**config.mk**
```make
export PLATFORM = asap7
export DESIGN_NAME = count_step_decoder_flat
export DESIGN_NICKNAME = d
export VERILOG_FILES = /design/src/rtl/count_step_decoder_pkg.sv /design/src/rtl/count_step_decoder_if.sv /design/src/rtl/count_step_decoder_classify.sv /design/src/rtl/count_step_decoder.sv /design/src/flat_wrapper.sv
export SDC_FILE = /design/constraint.sdc
export NUM_CORES = 1
export LEC_CHECK = 0
export BUFFER_PORTS_ARGS = -buffer_cell BUFx2_ASAP7_75t_R
export CORE_UTILIZATION = 52
export CORNER = TC
export CTS_CLUSTER_DIAMETER = 50
export DETAILED_ROUTE_END_ITERATION = 10
export PLACE_DENSITY = 0.77
export SLEW_MARGIN = 20
export SYNTH_ARGS = -nofsm -noshare
export SYNTH_HDL_FRONTEND = slang
export SYNTH_SLANG_ARGS = --single-unit
```
**constraint.sdc**
```tcl
# times in ps, capacitances in fF
create_clock -name clk -period 410 [get_ports clk]
set_input_delay 41 -clock clk [delete_from_list [all_inputs] [get_ports clk]]
set_output_delay 41 -clock clk [all_outputs]
set_load 0.5 [all_outputs]
```
**src/rtl/count_step_decoder_pkg.sv**
```systemverilog
// Shared types for the counter step decoder: FSM states, delta classes and
// small helpers that map a step class onto the counter's UpDown/Inc encoding.
package count_step_pkg;

  typedef enum logic [1:0] {
    IDLE,
    ACQ,
    TRACK
  } state_t;

  typedef enum logic [2:0] {
    UP1,
    UP2,
    DN1,
    DN2,
    HOLD,
    INVALID
  } delta_class_t;

  function automatic logic is_step(input delta_class_t c);
    return (c == UP1) || (c == UP2) || (c == DN1) || (c == DN2);
  endfunction

  // UpDown encoding: 0 = up, 1 = down
  function automatic logic class_dir(input delta_class_t c);
    return (c == DN1) || (c == DN2);
  endfunction

  // Inc encoding: 0 = step of 1, 1 = step of 2
  function automatic logic class_inc(input delta_class_t c);
    return (c == UP2) || (c == DN2);
  endfunction

endpackage

```
**src/rtl/count_step_decoder_if.sv**
```systemverilog
// Sample/result bundle between the counter datapath and the step decoder.
interface count_step_decoder_if #(
  parameter int N     = 4,
  parameter int CNT_W = 8
);
  logic             sample_en;
  logic [N-1:0]     count;
  logic             up_down;
  logic             inc;
  logic             step_valid;
  logic             hold;
  logic             err;
  logic             locked;
  logic [CNT_W-1:0] err_count;

  modport master (
    output sample_en, count,
    input  up_down, inc, step_valid, hold, err, locked, err_count
  );

  modport slave (
    input  sample_en, count,
    output up_down, inc, step_valid, hold, err, locked, err_count
  );
endinterface

```
**src/rtl/count_step_decoder_classify.sv**
```systemverilog
// Combinational classifier: modular delta between the new and previous count
// mapped onto the +1/+2/-1/-2/hold/invalid step classes.
module count_delta_classify
  import count_step_pkg::*;
#(
  parameter int N = 4
) (
  input  logic [N-1:0] count,
  input  logic [N-1:0] prev,
  output delta_class_t cls
);

  localparam logic [N-1:0] D_UP1 = N'(1);
  localparam logic [N-1:0] D_UP2 = N'(2);
  localparam logic [N-1:0] D_DN1 = {N{1'b1}};
  localparam logic [N-1:0] D_DN2 = {{(N-1){1'b1}}, 1'b0};

  logic [N-1:0] delta;

  // Wrap-around falls out of the N-bit subtraction.
  assign delta = count - prev;

  always_comb begin
    cls = INVALID;
    if (delta == D_UP1)      cls = UP1;
    else if (delta == D_UP2) cls = UP2;
    else if (delta == D_DN1) cls = DN1;
    else if (delta == D_DN2) cls = DN2;
    else if (delta == '0)    cls = HOLD;
  end

endmodule

```
**src/rtl/count_step_decoder.sv**
```systemverilog
// Recovers UpDown/Inc step commands from a sampled wrap-around counter,
// flags protocol violations and tracks lock.
module count_step_decoder
  import count_step_pkg::*;
#(
  parameter int N         = 4,
  parameter int ERR_LIMIT = 3,
  parameter int CNT_W     = 8
) (
  input logic                clk,
  input logic                reset,
  count_step_decoder_if.slave bus
);

  if (N < 3) begin : g_bad_n
    $error("count_step_decoder: N must be >= 3");
  end
  if (ERR_LIMIT < 1) begin : g_bad_limit
    $error("count_step_decoder: ERR_LIMIT must be >= 1");
  end

  localparam int RUN_W = $clog2(ERR_LIMIT + 1);
  localparam logic [RUN_W-1:0] RUN_LAST = RUN_W'(ERR_LIMIT - 1);

  state_t           state;
  logic [N-1:0]     prev;
  logic [RUN_W-1:0] err_run;
  logic [CNT_W-1:0] err_count_q;
  logic [CNT_W-1:0] err_count_nxt;
  logic             ud_q, inc_q, sv_q, hold_q, err_q, locked_q;
  delta_class_t     cls;

  count_delta_classify #(.N(N)) u_classify (
    .count (bus.count),
    .prev  (prev),
    .cls   (cls)
  );

  assign err_count_nxt = (err_count_q == '1) ? err_count_q : err_count_q + 1'b1;

  always_ff @(posedge clk or negedge reset) begin
    if (!reset) begin
      state       <= IDLE;
      prev        <= '0;
      err_run     <= '0;
      err_count_q <= '0;
      ud_q        <= 1'b0;
      inc_q       <= 1'b0;
      sv_q        <= 1'b0;
      hold_q      <= 1'b0;
      err_q       <= 1'b0;
      locked_q    <= 1'b0;
    end else begin
      sv_q   <= 1'b0;
      hold_q <= 1'b0;
      err_q  <= 1'b0;
      if (bus.sample_en) begin
        prev <= bus.count;
        unique case (state)
          IDLE: state <= ACQ;
          // ACQ and TRACK share step/hold handling; only the error run differs.
          ACQ, TRACK: begin
            if (is_step(cls)) begin
              sv_q     <= 1'b1;
              ud_q     <= class_dir(cls);
              inc_q    <= class_inc(cls);
              err_run  <= '0;
              state    <= TRACK;
              locked_q <= 1'b1;
            end else if (cls == HOLD) begin
              hold_q <= 1'b1;
            end else begin
              err_q       <= 1'b1;
              err_count_q <= err_count_nxt;
              if (state == TRACK) begin
                if (err_run == RUN_LAST) begin
                  err_run  <= '0;
                  state    <= ACQ;
                  locked_q <= 1'b0;
                end else begin
                  err_run <= err_run + 1'b1;
                end
              end
            end
          end
          default: begin
            state    <= IDLE;
            locked_q <= 1'b0;
          end
        endcase
      end
    end
  end

  assign bus.up_down    = ud_q;
  assign bus.inc        = inc_q;
  assign bus.step_valid = sv_q;
  assign bus.hold       = hold_q;
  assign bus.err        = err_q;
  assign bus.locked     = locked_q;
  assign bus.err_count  = err_count_q;

endmodule

```
**src/flat_wrapper.sv**
```systemverilog
// flat-port wrapper written by rule: the top's interface ports become plain ports
module count_step_decoder_flat import count_step_pkg::*;
#(
  parameter int N         = 4,
  parameter int ERR_LIMIT = 3,
  parameter int CNT_W     = 8
)
  (clk, reset, bus_sample_en, bus_count, bus_up_down, bus_inc, bus_step_valid, bus_hold, bus_err, bus_locked, bus_err_count);
  count_step_decoder_if #(.N(N), .CNT_W(CNT_W)) bus_i ();
  input logic clk;
  input logic reset;
  input wire logic [$bits(bus_i.sample_en)-1:0] bus_sample_en;
  input wire logic [$bits(bus_i.count)-1:0] bus_count;
  output wire logic [$bits(bus_i.up_down)-1:0] bus_up_down;
  output wire logic [$bits(bus_i.inc)-1:0] bus_inc;
  output wire logic [$bits(bus_i.step_valid)-1:0] bus_step_valid;
  output wire logic [$bits(bus_i.hold)-1:0] bus_hold;
  output wire logic [$bits(bus_i.err)-1:0] bus_err;
  output wire logic [$bits(bus_i.locked)-1:0] bus_locked;
  output wire logic [$bits(bus_i.err_count)-1:0] bus_err_count;
  assign bus_i.sample_en = bus_sample_en;
  assign bus_i.count = bus_count;
  assign bus_up_down = bus_i.up_down;
  assign bus_inc = bus_i.inc;
  assign bus_step_valid = bus_i.step_valid;
  assign bus_hold = bus_i.hold;
  assign bus_err = bus_i.err;
  assign bus_locked = bus_i.locked;
  assign bus_err_count = bus_i.err_count;
  count_step_decoder #(.N(N), .ERR_LIMIT(ERR_LIMIT), .CNT_W(CNT_W)) u_core (.clk(clk), .reset(reset), .bus(bus_i));
endmodule
```
---- Yosys cells after proc, flatten, opt, wreduce, memory -nomap -nowiden ----
Cells that the tools add are included.
cells by class
  $add $sub $neg .......................... 3
  reductions and logical operators ........ 15
  bitwise logic cells ..................... 4
  eq/ne operators ......................... 16
  mux-type cells .......................... 30
operators with widths
  cell                                                   count
  2-to-1 mux 1 bit                                       16
  2-to-1 mux 2 bit                                       8
  2-to-1 mux 3 bit                                       4
  AND reduction 5 bit                                    2
  adder 8 x 1 -> 8 bit, second input constant            1
  == test 4 bit, second input constant                   2
  == test 8 bit, second input constant                   1
  AND reduction 4 bit                                    2
  == test 3 x 2 -> 1 bit, second input constant          2
  inequality test 3 x 1 -> 1 bit, second input constant  2
  logical OR 1 bit                                       5
  == test 2 bit, second input constant                   2
  == test 4 x 1 -> 1 bit, second input constant          1
  == test 4 x 2 -> 1 bit, second input constant          1
  zero test 4 bit                                        1
  inverter 1 bit                                         4
  one-hot mux 2 bit (2 select lines)                     1
  subtractor 4 bit                                       1
  == test 3 x 1 -> 1 bit, second input constant          1
  == test 3 bit, second input constant                   1
  zero test 3 bit                                        1
  inequality test 3 x 2 -> 1 bit, second input constant  1
  AND reduction 3 bit                                    1
  adder 2 x 1 -> 2 bit, second input constant            1
  other kinds (6)                                        6
storage, ports and cells
  output and inout port bits .............. 14
  bits of input ports ..................... 7
  register bits after elaboration ......... 22
  logic and storage cells ................. 78

---- Logic depth before layout (Yosys ltp) ----
Gate-level depths: netlist (run 1).
  depth in word-level cells ............... 14
  gate-level depth with buffers ........... 9
  mapped depth without buffers ............ 8

---- Modules after synthesis ----
Synthesis (run 1) repeated with hierarchy kept, for this count alone.
second synthesis, totals
  cell total of the unflattened synthesis .. 142
  area, all modules ....................... 19.318 sq um
modules (own cells, without submodules)
  module                cells each  area an instance (sq um)  seq. area each (sq um)  times used
  count_step_decoder    117         16.402                    8.340                   1
  count_delta_classify  25          2.916                     0.000                   1

---- Worst setup path before layout (run 1) ----
Ideal clock, no wire load.
  kind .................................... register to register
  start ................................... reg u_core.prev[0]
  end ..................................... reg u_core.state[0]
  setup time .............................. 26.2 ps
  period minus slack after synthesis ...... 401.8 ps
  buffers on the path ..................... 2
  stages on the path, launching flop included .. 10
  setup slack ............................. 8.2 ps
  arrival time ............................ 375.6 ps
  required time ........................... 383.8 ps
  path through ............................ DFFASRHQNx1 -> BUFx6f -> NOR2x1 -> FAx1 -> XOR2x2 -> AND2x2 -> AOI22x1 -> BUFx6f -> OR4x1 -> NAND3x2
between the ends
  cells in the longest elaborated chain, start to end .. 13
  elaborated cells between the ends (all ways) .. 25
  classes of those cells .................. add/sub (1); eq/ne (11); mux (7); reduce/logical (6)
ends and longest elaborated chain
  element                                                                                            line                               source
  from (decl)                                                                                        count_step_decoder.sv:26           logic [N-1:0] prev;
  from (signal assigned)                                                                             count_step_decoder.sv:58           prev <= bus.count;
  subtractor 4 bit *                                                                                 count_step_decoder_classify.sv:21  assign delta = count - prev;
  zero test 4 bit                                                                                    count_step_decoder_classify.sv:29  else if (delta == '0) cls = HOLD;
  2-to-1 mux 1 bit                                                                                   count_step_decoder_classify.sv:29
  2-to-1 mux 3 bit                                                                                   count_step_decoder_classify.sv:28  else if (delta == D_DN2) cls = DN2;
  2-to-1 mux 3 bit                                                                                   count_step_decoder_classify.sv:27  else if (delta == D_DN1) cls = DN1;
  2-to-1 mux 3 bit                                                                                   count_step_decoder_classify.sv:26  else if (delta == D_UP2) cls = UP2;
  2-to-1 mux 3 bit *                                                                                 count_step_decoder_classify.sv:25  if (delta == D_UP1) cls = UP1;
  == test 3 x 1 -> 1 bit / zero test 3 bit (equally long branches)                                   count_step_decoder_pkg.sv:21       return (c == UP1) || (c == UP2) || (c == DN1) || (c == DN2);
  logical OR 1 bit (3 in a row)                                                                      count_step_decoder_pkg.sv:21
  inequality test 3 x 2 -> 1 bit (no source line) (tied with other cells)                            n/a
  AND reduction 4 bit (no source line) / one-hot mux 2 bit (2 select lines) (equally long branches)  n/a
  to (signal assigned)                                                                               count_step_decoder.sv:43           state <= IDLE;
  to (signal assigned)                                                                               count_step_decoder.sv:60           IDLE: state <= ACQ;
  to (signal assigned)                                                                               count_step_decoder.sv:68           state <= TRACK;
  to (decl)                                                                                          count_step_decoder.sv:25           state_t state;
Mark *: on every way between the ends. The rest lies on a longest branch, timed or not.
A chain may end at the register's enable or synchronous reset.

---- Worst setup path after layout (run 1) ----
  start ................................... reg u_core.prev[1]
  end ..................................... reg u_core.err_count_q[6] (netlist: u_core.bus.err_count[6])
between the ends
  cells in the longest elaborated chain, start to end .. 13
  elaborated cells between the ends (all ways) .. 22
  classes of those cells .................. add/sub (1); eq/ne (8); mux (5); bitwise (2); reduce/logical (6)
ends and longest elaborated chain
  element                                                           line                               source
  subtractor 4 bit *                                                count_step_decoder_classify.sv:21
  zero test 4 bit                                                   count_step_decoder_classify.sv:29
  2-to-1 mux 1 bit                                                  count_step_decoder_classify.sv:29
  2-to-1 mux 3 bit                                                  count_step_decoder_classify.sv:28
  2-to-1 mux 3 bit                                                  count_step_decoder_classify.sv:27
  2-to-1 mux 3 bit                                                  count_step_decoder_classify.sv:26
  2-to-1 mux 3 bit *                                                count_step_decoder_classify.sv:25
  == test 3 x 1 -> 1 bit / zero test 3 bit (equally long branches)  count_step_decoder_pkg.sv:21
  logical OR 1 bit (3 in a row)                                     count_step_decoder_pkg.sv:21
  inverter 1 bit (no source line)                                   n/a
  AND reduction 5 bit (no source line) *                            n/a
  to (signal assigned)                                              count_step_decoder.sv:74           err_count_q <= err_count_nxt;
  to (decl)                                                         count_step_decoder.sv:28           logic [CNT_W-1:0] err_count_q;
Marks and branches as above.

==> impl_metrics.ini, run 1 <==
[timing]
slew_headroom = 0.7020
hold_slack_ps = -1.222
report.final.hold_viol_count = 7
drv_slew = 0
fmax_mhz = 2644
finalCriticalPeriod_ps = 378.2
rsz0062_at_grt = false
tightest_slew_ps = 95.37
fin_tns_setup_ps = 0
finalSetupViolCount = 0
finalCritPeriodShare = 0.9224
skew_ps = 4.892
fin_ws_ps = 31.80

[pwr]
ir_drop_v = 0.003331
p_leak_nw = 14.70
power_uw = 279.5
netSwitchingFraction = 0.3927
p_sw_uw = 109.7
clkPwrFrac = 0.092
power.density_nw_per_um2 = 11550
power_frac_seq = 0.389
power_frac_comb = 0.519
p_int_uw = 169.7

[clock_tree]
post_cts_resized = 0
clockBufferDepth = 2
h-tree-depth = 1
postCtsHoldBufs = 0
insertion_delay_ps = 48
cts.clk_slew.worst_paths_ps = 36
cts_root_buf = BUFx2
cts_setup_buffers = 0
numCtsBuffers = 3
clock-sinks = 22
cts_tree = done

[global_routing]
grt_overflow_total = 0
use_m2 = 0.1221
grt_pass1_wl_um = 554
grtUsagem3 = 0.1383
m4_usage = 0.01875
grt_usage = 0.06317
grt_max_degree = 23
grt_pass1_vias = 1336
busiest_layer = M3

[floorplanning]
die_area_um2 = 69.49
fp.dieW_um = 8.336
core_area_um2 = 38.90
rows = 23
pin_count = 21
initial_core_util = 0.5367
fp.dieH_um = 8.336

[synth]
avgSynthCellArea_um2 = 0.1481
synthCells = 141
synth.cell_area_um2 = 20.88
synth.top_cell.area_share = 0.3994
synth.most_common_cell = INVx1
ys_types = 40
async_flop_share = 1.000
yosysSeqAreaShare = 0.3994
ys_ff_latch = 22
synth_top_flop_cell = DFFASRHQNx1
synth.area.top_cells = DFFASRHQNx1, INVx1, XNOR2x2, XOR2x2, BUFx6f
synthTopCellsByCount = INVx1, DFFASRHQNx1, NOR2x1, AND2x2, AO21x1
yosysTopAreaCell = DFFASRHQNx1
ys.warnings.count = 1

[critical_path]
r2r-end = u_core.bus.err_count[6]
reg2reg_depth = 8
ff2ff_setup_slack_ps = 32
critPathLaunch = u_core.prev[1]
critPathRequiredTime_ps = 442
arrival_ps = 410
cp-end-kind = flip-flop
path_class = reg -> reg
cp_max_fo = 9
critPathLaunchType = flip-flop
r2r-start = u_core.prev[1]

[routing]
viasPerCell = 6.053
antenna_left = 0
wl_per_cell_um = 1.458
wl_m3_um = 179
remaining_drc_errors = 0
drtIter0Drc = 31
drt-total-wl_um = 331
routed-via-count = 1374
dr_wl_m4_um = 23
first_pass_iters = 2
m2_length_um = 112

[status]
status = finished with violations
violations = negative hold slack

[finish]
drive_gt1_frac = 0.3149
fillers = 204
nets = 191
syn_to_final_growth_pct = 15.85
instances_no_fill = 227
num_antenna_cells = 0

[job]
drv_cap = 0

[place]
port_buffers = 20
dp_slack_ps = 42.75
dp.cells = 224
dp_hpwl_um = 266.4
gp_congestion = 0.4771

[min_path]
hold_class = in -> async
[worst max path at each step]
stage / end / slack [ps] / cells after the start
6_report: u_core.bus.err_count[6] / 32 / 8
5_1_grt: u_core.bus.err_count[6] / 20 / 8
4_1_cts: u_core.bus.err_count[6] / 35 / 8
3_5_place_dp: u_core.bus.err_count[6] / 43 / 8
3_3_place_gp: u_core.bus.err_count[6] / 52 / 7
2_1_floorplan: u_core.state[0] / 8 / 9
[power groups by stage]
stage	Combinational, mW	Clock [mW]	Sequential, mW
floorplan	0.123	0	0.107
global placement	0.143	0	0.110
detailed placement	0.146	0	0.111
CTS	0.146	0.0264	0.108
global route	0.153	0.0281	0.110
finish	0.145	0.0258	0.109
[cells by family (layout without fill, tap and decap cells)]
| group | count (synthesis) | in the layout | share of synthesized area |
|---|---|---|---|
| AO/OA/AOI/OAI | 32 | 32 | 0.1809 |
| XOR/XNOR | 14 | 14 | 0.1103 |
| adder cells (fa/ha/maj) | 1 | 1 | 0.009777 |
| buffers and inverters | 31 | 50 | 0.09288 |
| flip-flops | 22 | 22 | 0.3994 |
| other | 1 | 22 | 0.002095 |
| AND/OR/NAND/NOR | 40 | 40 | 0.2046 |
[critical path, cell delays in order (launching register included)]
cell	delay, ps
DFFASRHQNx1	82
INVx1	26
FAx1	64
BUFx3	33
NOR2x1	19
NAND2x1	22
OA21x2	41
AND5x1	49
OA21x2	25
[layout make-up]
type	instances	area, µm²	share of cell area
well taps	46	1.341	0.05546
tie cells	22	0.9623	0.03978
inverters	25	1.137	0.04702
clock buffers	3	0.2187	0.009042
multi-input cells	87	10.56	0.4364
repair buffers	22	1.633	0.06751
flip-flops and latches	22	8.340	0.3448
[cell usage in the layout, fill, tap and decap left out, types with 2 or more instances in the layout]
cell / netlist / final
INVx1: 24 / 24
BUFx2: 1 / 23
DFFASRHQNx1: 22 / 22
TIEHIx1: 1 / 22
NOR2x1: 8 / 8
AND2x2: 6 / 6
AO21x1: 6 / 6
XOR2x2: 5 / 5
OAI21x1: 5 / 5
XNOR2x2: 5 / 5
AOI22x1: 4 / 4
OA21x2: 4 / 4
OR3x1: 4 / 4
OR4x1: 4 / 4
AOI21x1: 3 / 3
NAND2x1: 3 / 3
XNOR2x1: 3 / 3
AND5x1: 3 / 3
AO21x2: 3 / 3
AND3x1: 2 / 2
OR5x1: 2 / 2
BUFx3: 0 / 2
[flip-flops by register name, summed over array words and instances, names as in the netlist, 2 cells and up]
register,count
u_core.err_run,2
u_core.state,2
u_core.bus.err_count,8
u_core.prev,4
[per-layer routing]
layer / vias to the layer above / share of wire
M1: 524 / -
M2: 766 / 0.34
M3: 63 / 0.54
M4: 21 / 0.069
M5: 0 / 0.048
M6: 0 / 0
M7: - / 0
[metrics by stage]
step,utilization,instance area (µm²),hold WS [ps]
after floorplan,-,21.80,19.84
after global placement,0.6162,23.97,56.75
after detailed placement,0.6162,23.97,57.93
after CTS,0.6218,24.19,0.4671
after global routing,0.6218,24.19,0.1424
final,0.6218,24.19,-1.222
(Power assumes the default switching activity.)
==> run 2, diff against run 1 <==
- CORE_UTILIZATION: 52 -> 62
- PLACE_DENSITY: 0.77 -> 0.86
- SKIP_LAST_GASP: unset -> 1
- clock period: 410 -> 478 ps (I/O delays scaled with it)
==> run 2 against run 1 <==
Effect of this change:
- register-to-register slack got worse by 8 ps
- sequential share of layout area rose by 0.31 points
- flip-flop and latch count did not move
- the run now ends clean
- critical endpoint unchanged
- total power fell by 14%
==> impl_metrics.ini, run 2 (synthesis results as in run 1) <==
[status]
status = complete, no violations

[timing]
report.final.hold_viol_count = 0
fin_tns_setup_ps = 0
rsz0062_at_grt = false
slew_headroom = 0.5559
fmax_mhz = 2202
finalCritPeriodShare = 0.9502
hold_slack_ps = 3.573
drv_slew = 0
finalSetupViolCount = 0
finalCriticalPeriod_ps = 454.2
skew_ps = 5.179
tightest_slew_ps = 142.1
fin_ws_ps = 23.83

[clock_tree]
post_cts_resized = 0
cts_setup_buffers = 0
postCtsHoldBufs = 0
cts_tree = done
cts_root_buf = BUFx2
h-tree-depth = 1
cts.clk_slew.worst_paths_ps = 37
clock-sinks = 22
clockBufferDepth = 2
numCtsBuffers = 3
insertion_delay_ps = 49

[routing]
remaining_drc_errors = 0
viasPerCell = 6.023
m2_length_um = 108
drt-total-wl_um = 310
wl_m3_um = 162
drtIter0Drc = 25
antenna_left = 0
first_pass_iters = 2
routed-via-count = 1337
dr_wl_m4_um = 25
wl_per_cell_um = 1.396

[min_path]
hold_class = in -> async

[critical_path]
max_stage_delay_ps = 118
crit_buf_inv = 0
cp_max_fo = 12
critPathRequiredTime_ps = 515
critPathLaunchType = flip-flop
crit_path_top_delay_cell = FAx1
arrival_ps = 491
path_class = reg -> reg
r2r-end = u_core.bus.err_count[6]
r2r-start = u_core.prev[0]
path_cells = NOR2x1, FAx1, XOR2x2, AND2x2, AOI22x1, AND5x1, OA21x2
cp.depth = 7
reg2reg_depth = 7
critPathTopFamily = adder cells
ff2ff_setup_slack_ps = 24
cp-end-kind = flip-flop

[pwr]
clkPwrFrac = 0.102
power.density_nw_per_um2 = 10030
p_sw_uw = 94.98
power_uw = 240.5
power_frac_comb = 0.509
p_int_uw = 145.5
p_leak_nw = 14.57
netSwitchingFraction = 0.3950
power_frac_seq = 0.389
ir_drop_v = 0.005995

[finish]
nets = 189
num_antenna_cells = 0
fillers = 161
syn_to_final_growth_pct = 14.80
layout_commonest_cell = INVx1
largest_reg_flops = 8
instances_no_fill = 222
drive_gt1_frac = 0.3111
final_cell_mix = INVx1, BUFx2, DFFASRHQNx1, TIEHIx1, NOR2x1

[floorplanning]
initial_core_util = 0.6433
pin_count = 21
die_area_um2 = 60.89
fp.dieW_um = 7.803
core_area_um2 = 32.46
rows = 21
fp.dieH_um = 7.803

[place]
gp_congestion = 0.4867
dp.cells = 218
dp_hpwl_um = 260.5
dp_slack_ps = 29.42
port_buffers = 20

[global_routing]
grt_pass1_vias = 1276
grt_pass1_wl_um = 542
grt_usage = 0.06919
grt_overflow_total = 0
grt_max_degree = 23

[job]
drv_cap = 0
## run 2: cell types whose count changed in the layout (fill, tap and decap cells not counted), sizes merged
cell / before / now
INV: 25 / 26
BUF: 25 / 23
## run 2: metrics by stage
| stage | util | area (µm²) |
|---|---|---|
| floorplan | - | 21.80 |
| global placement | 0.7296 | 23.68 |
| detailed placement | 0.7296 | 23.68 |
| CTS | 0.7385 | 23.97 |
| global route | 0.7385 | 23.97 |
| finish | 0.7385 | 23.97 |
## run 2: routing by layer
layer / GRT usage / share of wire
M2: 0.1408 / 0.35
M3: 0.1494 / 0.52
M4: 0.02222 / 0.081
M5: 0.02666 / 0.042
M6: 0 / 0
M7: 0 / 0
## run 2: power by group through the flow
stage	clock [mW]	sequential (mW)	combinational [mW]
2_1_floorplan	0	0.0919	0.105
3_3_place_gp	0	0.0948	0.121
3_5_place_dp	0	0.0957	0.123
4_1_cts	0.0247	0.0938	0.123
5_1_grt	0.0265	0.0953	0.129
6_report	0.0244	0.0935	0.123
## run 2: cell type report
class                   instances  area (µm²)  area share
clock inverters                 1     0.07290    0.003041
tie cells                      22      0.9623     0.04015
flip-flops and latches         22       8.340      0.3479
inverters                      25       1.137     0.04745
repair buffers                 20       1.458     0.06083
multi-input cells              87       10.56      0.4404
clock buffers                   3      0.2187    0.009124
well taps                      42       1.225     0.05109
## run 2: worst max-delay path by stage
stage / startpoint / slack [ps] / to
floorplan: u_core.prev[0] / 76 / u_core.state[0]
global placement: u_core.prev[0] / 44 / u_core.bus.err_count[2]
detailed placement: u_core.prev[0] / 29 / u_core.bus.err_count[2]
CTS: u_core.prev[0] / 26 / u_core.bus.err_count[6]
global route: u_core.prev[0] / 11 / u_core.bus.err_count[7]
finish: u_core.prev[0] / 24 / u_core.bus.err_count[6]
==> run 3, diff against run 2 <==
- CAP_MARGIN: unset -> 20
- CORE_MARGIN: unset -> 0.5
- CTS_CLUSTER_DIAMETER: 50 -> 5
==> run 3 against run 2 <==
Effect of this change:
- worst setup slack better by 4.6 ps
- hold slack better by 2.4 ps
- sequential share of layout area down 0.15 points
- combinational power about the same
- critical path type unchanged
- critical endpoint unchanged
- largest cell class unchanged
==> impl_metrics.ini, run 3 (synthesis results as in run 1) <==
[status]
status = complete, no violations

[finish]
largest_reg_flops = 8
num_antenna_cells = 0
syn_to_final_growth_pct = 15.29
drive_gt1_frac = 0.3111
layout_commonest_cell = INVx1
final_cell_mix = INVx1, BUFx2, DFFASRHQNx1, TIEHIx1, NOR2x1
nets = 189

[timing]
finalCritPeriodShare = 0.9405
skew_ps = 4.798
drv_slew = 0
tightest_slew_ps = 135.1
report.final.hold_viol_count = 0
rsz0062_at_grt = false
fin_tns_setup_ps = 0
fin_ws_ps = 28.45
slew_headroom = 0.5779
finalCriticalPeriod_ps = 449.5
fmax_mhz = 2224
finalSetupViolCount = 0

[clock_tree]
postCtsHoldBufs = 0
post_cts_resized = 0
cts_setup_buffers = 0
cts.clk_slew.worst_paths_ps = 38
h-tree-depth = 1
numCtsBuffers = 3
clock-sinks = 22
clockBufferDepth = 2
cts_root_buf = BUFx2
cts_tree = done
insertion_delay_ps = 49

[job]
drv_cap = 0

[routing]
remaining_drc_errors = 0
routed-via-count = 1368
drt-total-wl_um = 316
first_pass_iters = 3
m2_length_um = 109
routed.top_layer = M5
wl_per_cell_um = 1.423
antenna_left = 0
viasPerCell = 6.162
dr_wl_m4_um = 26
drtIter0Drc = 39
wl_m3_um = 174

[global_routing]
grt_usage = 0.09486
grt_pass1_wl_um = 523
grt_overflow_total = 0
grt_max_degree = 23
grt_pass1_vias = 1261

[pwr]
ir_drop_v = 0.006014
p_leak_nw = 14.73
power.density_nw_per_um2 = 10240

[place]
port_buffers = 20
gp_congestion = 0.4849
dp_hpwl_um = 254.4
dp_slack_ps = 32.85

[floorplanning]
pin_count = 21
fp.dieW_um = 6.803
core_area_um2 = 32.46
rows = 21
initial_core_util = 0.6433
die_area_um2 = 46.28
fp.dieH_um = 6.803

[critical_path]
path_cells = NOR2x1, FAx1, XOR2x2, AND2x2, AOI22x1, AND5x1, OA21x2
critPathRequiredTime_ps = 516
cp_max_fo = 12
path_class = reg -> reg
cp-end-kind = flip-flop
max_stage_delay_ps = 115
critPathLaunchType = flip-flop
arrival_ps = 487
crit_path_top_delay_cell = FAx1

[min_path]
hold_class = in -> async
run 3: power breakdown:
group	switching [mW]	total, mW	internal (mW)
clock network	0.0164	0.0299	0.0135
logic	0.0600	0.123	0.0629
registers	0.0184	0.0935	0.0752
run 3: layout make-up:
cell class,instances,area (µm²)
multi-input cells,87,10.56
fillers,160,8.384
flip-flops and latches,22,8.340
repair buffers,20,1.458
well taps,42,1.225
inverters,25,1.137
tie cells,22,0.9623
clock buffers,4,0.3937
run 3: metal layers:
layer | global-route usage | vias to the layer above
M1 | - | 523
M2 | 0.2033 | 752
M3 | 0.2095 | 80
M4 | 0.02292 | 13
M5 | 0.02797 | 0
M6 | 0 | 0
M7 | 0 | -
run 3: critical path: cells and delay by family, from the launching register on:
kind            cells  cell delay [ps]
compound gates      2               69
xor+xnor            1               54
simple gates        3              110
fa+ha+maj           1              115
flops               1               89
run 3: stage by stage:
step	power [mW]	cells	instance area, µm²	utilization	hold WS (ps)
2_1_floorplan	0.1971	162	21.80	-	26.64
3_3_place_gp	0.2152	218	23.68	0.7296	56.83
3_5_place_dp	0.2187	218	23.68	0.7296	59.24
4_1_cts	0.2472	222	24.07	0.7417	6.441
5_1_grt	0.2556	222	24.07	0.7417	5.455
6_report	0.2464	222	24.07	0.7417	5.978
run 3: final timing paths:
path / startpoint / to / slack [ps] / cells after the start
max: u_core.prev[0] / u_core.bus.err_count[6] / 28 / 7
min: reset / u_core.prev[2] / 6 / 1
max reg2reg: u_core.prev[0] / u_core.bus.err_count[6] / 28 / 7
min reg2reg: u_core.bus.inc / u_core.bus.inc / 56 / 1
max in group asynchronous: reset / u_core.bus.err_count[3] / 446 / 1
min in group clk: bus_count[3] / u_core.prev[3] / 16 / 2
